<file path="src/rtl/ff_drive_ctrl.sv">
// Drive/readback sequencer for a master-slave flip-flop under test:
// serialises a pattern onto FF_D, pulses FF_CK/FF_CKB per bit, captures FF_Q.
module ff_drive_ctrl #(
  parameter int PAT_W    = 8,
  parameter int LOW_CYC  = 2,
  parameter int HIGH_CYC = 2,
  parameter int ERR_W    = 4
) (
  input  logic                       CK,
  input  logic                       RSTB,
  input  logic                       START,
  input  logic [PAT_W-1:0]           PATTERN,
  input  logic [$clog2(PAT_W+1)-1:0] NBITS,
  input  logic                       FF_Q,
  output logic                       FF_D,
  output logic                       FF_CK,
  output logic                       FF_CKB,
  output logic                       BUSY,
  output logic                       DONE,
  output logic [PAT_W-1:0]           CAPTURE,
  output logic [ERR_W-1:0]           ERR_CNT
);

  localparam int NB_W = $clog2(PAT_W + 1);
  localparam int IW   = (PAT_W > 1) ? $clog2(PAT_W) : 1;
  localparam int CMAX = (LOW_CYC > HIGH_CYC) ? LOW_CYC : HIGH_CYC;
  localparam int CW   = (CMAX > 1) ? $clog2(CMAX) : 1;

  localparam logic [1:0] S_IDLE = 2'd0;
  localparam logic [1:0] S_LOW  = 2'd1;
  localparam logic [1:0] S_HIGH = 2'd2;
  localparam logic [1:0] S_DONE = 2'd3;

  logic [1:0]       state_q, state_d;
  logic [CW-1:0]    cnt_q, cnt_d;
  logic [IW-1:0]    idx_q, idx_d, idx_nxt;
  logic [PAT_W-1:0] pat_q, pat_d;
  logic [PAT_W-1:0] cap_q, cap_d;
  logic [NB_W-1:0]  nb_q, nb_d, nb_clamp;
  logic [ERR_W-1:0] err_q, err_d;
  logic             ffd_q, ffd_d;
  logic             ck_q, ckb_q, busy_q, done_q;
  logic             low_end, high_end, last_bit;

  assign nb_clamp = (NBITS > NB_W'(PAT_W)) ? NB_W'(PAT_W) : NBITS;
  assign low_end  = (cnt_q == CW'(LOW_CYC - 1));
  assign high_end = (cnt_q == CW'(HIGH_CYC - 1));
  assign idx_nxt  = idx_q + 1'b1;
  assign last_bit = ((int'(idx_q) + 1) == int'(nb_q));

  always_comb begin
    state_d = state_q;
    cnt_d   = cnt_q;
    idx_d   = idx_q;
    pat_d   = pat_q;
    nb_d    = nb_q;
    cap_d   = cap_q;
    err_d   = err_q;
    ffd_d   = ffd_q;
    case (state_q)
      S_IDLE: begin
        if (START) begin
          pat_d = PATTERN;
          nb_d  = nb_clamp;
          cap_d = '0;
          err_d = '0;
          idx_d = '0;
          cnt_d = '0;
          if (nb_clamp == '0) begin
            state_d = S_DONE;
          end else begin
            state_d = S_LOW;
            ffd_d   = PATTERN[0];
          end
        end
      end
      S_LOW: begin
        if (low_end) begin
          cnt_d   = '0;
          state_d = S_HIGH;
        end else begin
          cnt_d = cnt_q + 1'b1;
        end
      end
      S_HIGH: begin
        if (high_end) begin
          cnt_d        = '0;
          cap_d[idx_q] = FF_Q;
          // error count sticks at all-ones
          if ((FF_Q != pat_q[idx_q]) && (err_q != '1))
            err_d = err_q + 1'b1;
          if (last_bit) begin
            state_d = S_DONE;
          end else begin
            idx_d   = idx_nxt;
            ffd_d   = pat_q[idx_nxt];
            state_d = S_LOW;
          end
        end else begin
          cnt_d = cnt_q + 1'b1;
        end
      end
      default: state_d = S_IDLE;
    endcase
  end

  always_ff @(posedge CK) begin
    if (!RSTB) begin
      state_q <= S_IDLE;
      cnt_q   <= '0;
      idx_q   <= '0;
      pat_q   <= '0;
      nb_q    <= '0;
      cap_q   <= '0;
      err_q   <= '0;
      ffd_q   <= 1'b0;
      ck_q    <= 1'b0;
      ckb_q   <= 1'b1;
      busy_q  <= 1'b0;
      done_q  <= 1'b0;
    end else begin
      state_q <= state_d;
      cnt_q   <= cnt_d;
      idx_q   <= idx_d;
      pat_q   <= pat_d;
      nb_q    <= nb_d;
      cap_q   <= cap_d;
      err_q   <= err_d;
      ffd_q   <= ffd_d;
      ck_q    <= (state_d == S_HIGH);
      ckb_q   <= (state_d != S_HIGH);
      busy_q  <= (state_d == S_LOW) || (state_d == S_HIGH);
      done_q  <= (state_d == S_DONE);
    end
  end

  assign FF_D    = ffd_q;
  assign FF_CK   = ck_q;
  assign FF_CKB  = ckb_q;
  assign BUSY    = busy_q;
  assign DONE    = done_q;
  assign CAPTURE = cap_q;
  assign ERR_CNT = err_q;

endmodule

</file>
<file path="config.mk">
export PLATFORM = asap7
export DESIGN_NAME = ff_drive_ctrl
export DESIGN_NICKNAME = d
export VERILOG_FILES = /design/src/rtl/ff_drive_ctrl.sv
export SDC_FILE = /design/constraint.sdc
export NUM_CORES = 1
export LEC_CHECK = 0
export ABC_AREA = 0
export BUFFER_PORTS_ARGS = -buffer_cell BUFx2_ASAP7_75t_R
export CAP_MARGIN = 20
export CORE_MARGIN = 0.75
export CORE_UTILIZATION = 52
export CORNER = TC
export DETAILED_ROUTE_END_ITERATION = 10
export GPL_TIMING_DRIVEN = 0
export PLACE_DENSITY = 0.78
export SETUP_SLACK_MARGIN = 10.0
export SYNTH_ARGS = -nofsm -noshare
export SYNTH_HDL_FRONTEND = slang
export SYNTH_SLANG_ARGS = --single-unit
export TNS_END_PERCENT = 30
</file>
<file path="constraint.sdc">
# times in ps, capacitances in fF
create_clock -name CK -period 290 [get_ports CK]
set_input_delay 58 -clock CK [delete_from_list [all_inputs] [get_ports CK]]
set_output_delay 58 -clock CK [all_outputs]
set_load 1 [all_outputs]
</file>
### After elaboration in Yosys (flattened, before gate mapping)

Index checks and enable logic that the tools add are counted.
W data, S select, Z words.

| word-level totals | value |
|---|---|
| flip-flop bits (word level) | 35 |
| bits of input ports | 16 |
| output and inout bits | 17 |
| word-level logic and storage cells | 81 |

| cells by class | value |
|---|---|
| add/sub/neg operators | 4 |
| $lt $le $gt $ge | 4 |
| equal/unequal tests | 14 |
| multiplexer cells | 33 |
| reductions and logical operators | 14 |

Operators with widths:

| kind | count |
|---|---|
| $mux W4 | 4 |
| $mux W8 | 2 |
| $pmux W8 S2 | 1 |
| $ne A2 B2 Y1 const B | 6 |
| $mux W2 | 5 |
| $mux W1 | 9 |
| $mux W3 | 3 |
| $bwmux W8 | 1 |
| $lt A3 B4 Y1 const B | 2 |
| $pmux W4 S2 | 1 |
| $reduce_and A4 Y1 | 2 |
| $bmux W1 S3 | 2 |
| $eq A2 B2 Y1 const B | 3 |
| $pmux W2 S3 | 1 |
| $pmux W3 S2 | 1 |
| $reduce_and A5 Y1 | 1 |
| $add A3 B1 Y4 const B | 1 |
| $add A4 B1 Y4 const B | 1 |
| $eq A2 B1 Y1 const B | 2 |
| $eq A4 B4 Y1 | 1 |
| $gt A4 B4 Y1 const B | 1 |
| $logic_not A4 Y1 | 1 |
| $ne A4 B4 Y1 const B | 1 |
| $pmux W1 S2 | 2 |
| other kinds (12) | 15 |

### Logic depth before layout (Yosys ltp)

Gate-level depths: netlist of the first run.

| depth | value |
|---|---|
| depth after elaboration | 8 |
| gate-level depth with buffers | 9 |
| mapped depth without buffers | 7 |

### Worst setup path before layout of the first run

Ideal clock, no wire load.

| timing | value |
|---|---|
| kind | register -> register |
| start | reg idx_q[1] |
| end | reg idx_q[0] |
| setup time | 17.3 ps |
| data arrival time | 263.3 ps |
| required time | 272.7 ps |
| setup slack | 9.4 ps |
| stages on the path, launching flop included | 10 |
| buffers on the path | 2 |
| clock period less this slack | 280.6 ps |
| cell sequence | DFFHQNx1 BUFx6f BUFx12f XOR2x2 AND3x1 OA211x2 AO21x1 AND2x2 AO21x1 AND2x2 |

| on the way | value |
|---|---|
| longest elaborated chain between the ends | 4 |

Ends and longest elaborated chain:

| item | line | text |
|---|---|---|
| start, declared | 36 | `logic [IW-1:0] idx_q, idx_d, idx_nxt;` |
| start signal, assigned | 124 | `idx_q <= idx_d;` |
| $add A3 B1 Y4 | 49 | `assign last_bit = ((int'(idx_q) + 1) == int'(nb_q));` |
| $eq A4 B4 Y1 | 49 |  |
| $ne A2 B2 Y1 (no line) | n/a |  |
| $reduce_and A4 Y1 (no line) | n/a |  |

No other way between the ends.
A chain may end at the register's enable or synchronous reset.

### Final worst setup path of the first run

Ends and elaborated chain as after synthesis.

==> reports/metrics.cfg, run 1 <==
[die]
die_x_um = 9.03
start_util_pct = 53.9
boundaryPins = 33
fp.coreArea_sq_um = 54.7
die_height_um = 9.03
std_cell_rows = 27
die_area_sq_um = 81.5

[grt]
grt_max_degree = 11
grtUsageTotal_pct = 9.00
grt_pass1_vias = 2101
grt_pass1_wl_um = 914
gr-total-overflow = 0

[pwr]
p_per_area_nw_per_um2 = 9050
power_mw = 0.314
p_leak_nw = 34.7
ir_drop_v = 0.00210

[worst_setup_path]
cpMostUsedCell = AND2x2
crit_path_cell_trace = BUFx6f -> BUFx12f -> XOR2x2 -> AND3x1 -> OA211x2 -> AO21x2 -> AND2x2 -> AO21x1 -> AND2x2
critPathBufInv = 2
crit_arrival_ps = 336
worstSetupPathType = flip-flop to flip-flop
cp-start-kind = flip-flop
cp_top_family = compound AO/OA/AOI/OAI gates
critPathMaxStageDelay_ps = 58
path_max_fanout = 7
cp.required_ps = 332
end_kind = flip-flop
slowest_stage = DFFHQNx1

[finish]
n_antenna_cell = 0
finalNonFillerCells = 346
num-fill-cells = 305
seqCellArea_sq_um = 10.2
nets = 307
final_layout_size_suffix_gt1_share_pct = 43.2
syn_to_final_growth_pct = 17.6
multi_input_area_sq_um = 16.3

[route]
drt_wl_total_um = 547
route.detailed.drc = 0
vias_per_cell = 6.50
dr.pass1.iters = 2
vias = 2250
ant_nets = 0
drt_iter0_drc = 50
avgRoutedWirePerCell_um = 1.58

[job]
drv_cap = 0

[synthesis]
ys_types = 30
async_reset_ff_share_pct = 0
syn_area_per_cell_sq_um = 0.119
syn_area_sq_um = 29.5
ys_ff_latch = 35
synth_ff_type = DFFHQNx1
synth_fp_nets = 264
seq_area_frac_synth_pct = 34.6
synth_cells = 248
yosys_warnings = 1

[timing]
finalSetupViolations = 2
final_hold_viol_count = 0
tns_ps = -5.68
maxSlewHeadroom_pct = 76.3
fmax_mhz = 3400
finalCriticalPeriod_ps = 295
worstMarginPinSlew_ps = 75.9
period_share_pct = 102
grt_setup_unrepaired = true
worst_slack_ps = -4.51
drv_slew = 0
skew_ps = 4.65

[place]
portBuffers = 31
place_inst = 333
post-place-ws_ps = -7.32
gp_congestion = 0.526
hpwl_um = 408

[clocking]
insertion_delay_ps = 52
cts_tree = done
clock-sinks = 35
cts-root-buf = BUFx2
clock_path_buffers = 2
cts-hold-fix-buffers = 0
cts_buffers = 5
htreeDepth = 2
cts.clk_slew.worst_paths_ps = 32

[outcome]
violations = setup timing
status = complete, but fails checks

[min_path]
hp-class = primary input to flip-flop

## metrics by stage
stage	cell area (sq um)	util (%)	hold WS (ps)
final	34.7	63.4	32.5
after global routing	34.7	63.4	28.4
after CTS	34.7	63.4	31.8
after detailed placement	33.3	60.9	67.6
after global placement	33.3	60.9	66.7
after floorplan	29.5	-	64.6
## metal layers
layer  routed length, um  track usage (%)
M6                     0                0
M4                    52             2.61
M3                   272             18.4
M7                     0                0
M2                   205             19.8
M5                    16             2.79
## synth_stat cells, drive strengths merged, types with 4 or more instances
cell	count	area, sq um
OA211	20	2.33
AOI21	4	0.467
AND2	16	1.40
OR2	8	0.700
AND3	15	1.33
BUF	16	1.55
OR3	12	1.06
AO21	23	2.01
OAI21	4	0.467
INV	34	1.50
AND4	8	0.816
NOR2	11	0.962
DFFHQN	35	10.2
OA21	9	0.919
AO32	4	0.467
NAND2	16	1.40
## registers in the layout, summed over array words and instances, names as in the netlist
name	flops
FF_CK	1
BUSY	1
idx_q	3
DONE	1
nb_q	4
CAPTURE	8
ERR_CNT	4
FF_CKB	1
FF_D	1
state_q	2
pat_q	8
cnt_q	1
## cell type report
class,count,area share [%]
inverter,34,4.46
timing repair buffer,36,7.99
multi-input combinational,163,47.0
sequential,35,29.4
tap,54,4.54
buffer,16,4.63
clock buffer,8,1.93
## cells in the final DEF, fill, tap and decap left out, types with 5 or more instances in the layout
| cell | n |
|---|---|
| DFFHQNx1 | 35 |
| AND2x2 | 16 |
| OR3x1 | 11 |
| NAND2x1 | 15 |
| AND4x1 | 8 |
| INVx1 | 32 |
| AND3x1 | 14 |
| BUFx3 | 5 |
| NOR2x1 | 11 |
| BUFx2 | 47 |
| OA211x2 | 20 |
| OR2x2 | 8 |
| OA21x2 | 9 |
| AO21x1 | 22 |
## logic make-up (layout without fill, tap and decap cells)
logic type | count (synthesis) | after routing | share of synthesized area (%)
xor gates and xnor gates | 6 | 6 | 3.31
DFF | 35 | 35 | 34.6
buffers and inverters | 50 | 94 | 10.3
and+or+nand+nor | 90 | 90 | 27.6
AOI/OAI and AO/OA | 67 | 67 | 24.1
## worst paths after layout
path | from | end | slack (ps) | cells past startpoint
setup reg to reg | idx_q[1] | idx_q[0] | -5 | 9
hold / removal | PATTERN[1] | pat_q[1] | 32 | 2
setup / recovery | idx_q[1] | idx_q[0] | -5 | 9
hold reg to reg | CAPTURE[5] | CAPTURE[5] | 67 | 2
## repair_timing
| item | CTS | global route |
|---|---|---|
| setup endpoints to repair | 10 | 12 |
| pin swaps | 16 | 6 |
| gates cloned | 1 | 0 |
| resized for setup | 6 | 0 |
| setup buffers | 4 | 0 |
## where the power goes
group / internal, mW / switching [mW]
Clock: 0.0334 / 0.0472
Sequential: 0.154 / 0.00552
Combinational: 0.0372 / 0.0367
Power figures use the tool's default switching activity.
==> inputs of run 2 (changes only) <==
==> constraint.sdc (replaced) <==
# times in ps, capacitances in fF
create_clock -name CK -period 290 [get_ports CK]
set_input_delay 14.5 -clock CK [delete_from_list [all_inputs] [get_ports CK]]
set_output_delay 14.5 -clock CK [all_outputs]
set_load 1 [all_outputs]
==> run 2 against run 1 <==
- the flow still finishes with violations (setup timing)
- hold slack got worse by 27 ps
- non-clock buffer count increased by 12
- power increased by 0.79%
- final cell count increased by 3.5%
- final area increased by 2.5%
- sequential power about the same
- clock skew increased by 0.16 ps
- critical path depth unchanged
- combinational power increased by 3.8%
- first-iteration DRC count increased by 36%
- core utilization increased by 1.6 points
==> reports/metrics.cfg, run 2 (synthesis gave the netlist of run 1 again) <==
[die]
std_cell_rows = 27
start_util_pct = 53.9
die_x_um = 9.03
boundaryPins = 33
die_height_um = 9.03
fp.coreArea_sq_um = 54.7
die_area_sq_um = 81.5

[worst_setup_path]
slowest_stage = DFFHQNx1
reg2reg_to = idx_q[0]
cp.required_ps = 331
critPathMaxStageDelay_ps = 58
end_kind = flip-flop
crit_path_cell_trace = BUFx6f -> BUFx12f -> XOR2x2 -> AND3x1 -> OA211x2 -> AO21x2 -> AND2x2 -> AO21x1 -> AND2x2
crit_arrival_ps = 337
worstSetupPathType = flip-flop to flip-flop
r2r_setup_slack_ps = -6
crit_end = idx_q[0]
path_max_fanout = 7
crit_path_start = idx_q[1]
cp-start-kind = flip-flop
cpMostUsedCell = AND2x2
reg2reg_depth = 9
r2r_start = idx_q[1]

[finish]
nets = 319
layout_common_cells = 59 x BUFx2, 35 x DFFHQNx1, 32 x INVx1
seqCellArea_sq_um = 10.2
n_antenna_cell = 0
mostFrequentLayoutCell = BUFx2
num-fill-cells = 304
post-route-cell-area_sq_um = 35.5
multi_input_area_sq_um = 16.3
final_layout_size_suffix_gt1_share_pct = 45.4
syn_to_final_growth_pct = 20.6

[clocking]
htreeDepth = 2
cts_tree = done
cts.clk_slew.worst_paths_ps = 33
insertion_delay_ps = 52
clock-sinks = 35
clock_path_buffers = 2
cts_buffers = 5
cts-root-buf = BUFx2

[timing]
worstMarginPinSlew_ps = 76.5
finalCriticalPeriod_ps = 296
final_hold_viol_count = 0
drv_slew = 0
fmax_mhz = 3380
period_share_pct = 102
whs_ps = 5.85
maxSlewHeadroom_pct = 76.1
finalSetupViolations = 2
skew_ps = 4.81
grt_setup_unrepaired = true
worst_slack_ps = -6.00

[grt]
grt_pass1_wl_um = 934
grtUsageTotal_pct = 9.18
grt_pass1_vias = 2145
gr-total-overflow = 0
grt_max_degree = 11

[pwr]
p_leak_nw = 35.5
p_per_area_nw_per_um2 = 8900
ir_drop_v = 0.00210

[route]
drt_iter0_drc = 68
drt_wl_total_um = 560
vias_per_cell = 6.49
route.detailed.drc = 0
dr.pass1.iters = 3
ant_nets = 0
vias = 2324
avgRoutedWirePerCell_um = 1.56

[outcome]
status = complete, but fails checks
violations = setup timing

[job]
drv_cap = 0

[place]
place_area_sq_um = 33.3
hpwl_um = 408
gp_congestion = 0.526
portBuffers = 31

[min_path]
hp-class = primary input to flip-flop

[run 2: worst min-delay path by stage]
stage                from       end  slack, ps  cells after the start
2_1_floorplan    NBITS[3]   nb_q[3]         34                      1
3_3_place_gp   PATTERN[4]  pat_q[4]         50                      2
3_5_place_dp   PATTERN[2]  pat_q[2]         50                      2
4_1_cts        PATTERN[1]  pat_q[1]          5                      3
5_1_grt        PATTERN[3]  pat_q[3]          2                      3
6_report       PATTERN[3]  pat_q[3]          6                      3
[run 2: what timing repair did]
item	in CTS	in global routing
setup buffers	4	0
endpoints found under the setup margin	10	12
hold buffers	12	0
endpoints found under the hold margin	12	0
gates cloned	1	0
resized for setup	6	0
pin swaps	16	6
[run 2: power by group]
group	internal [mW]	switching, mW	leakage (nW)	total [mW]
sequential	0.154	0.00552	7.76	0.159
combinational	0.0392	0.0375	27.1	0.0767
clock	0.0334	0.0468	0.682	0.0802
[run 2: worst max-delay path: cells and delay by family (launching register included)]
family,cells,cell delay [ps]
flip-flops,1,58
buffers and inverters,2,45
AND/OR/NAND/NOR,3,67
AO/OA/AOI/OAI,3,78
XOR/XNOR,1,35
[run 2: cell type report]
type                    instances  share of cell area, %
repair buffers                 48                   10.3
plain buffers                  16                   4.51
inverters                      34                   4.35
multi-input cells             163                   45.9
well taps                      54                   4.43
flip-flops and latches         35                   28.7
clock buffers                   8                   1.89
[run 2: per-layer routing]
metal	track usage, %	vias to the layer above	wire length, um
M4	2.71	22	51
M2	20.0	1221	209
M5	2.79	0	16
M3	19.0	130	283
M1	-	951	-
M7	0	-	0
M6	0	0	0
[run 2: metrics by stage]
stage / setup TNS [ps] / instances / setup slack [ps] / util (%) / power (mW)
final: -7.19 / 358 / -6.00 / 65.0 / 0.316
after global routing: -35.9 / 358 / -13.4 / 65.0 / 0.326
after CTS: -2.09 / 358 / -2.03 / 65.0 / 0.317
after detailed placement: -10.0 / 333 / -7.32 / 60.9 / 0.238
after global placement: -7.28 / 333 / -6.49 / 60.9 / 0.237
after floorplan: 0 / 248 / 10.3 / - / 0.225
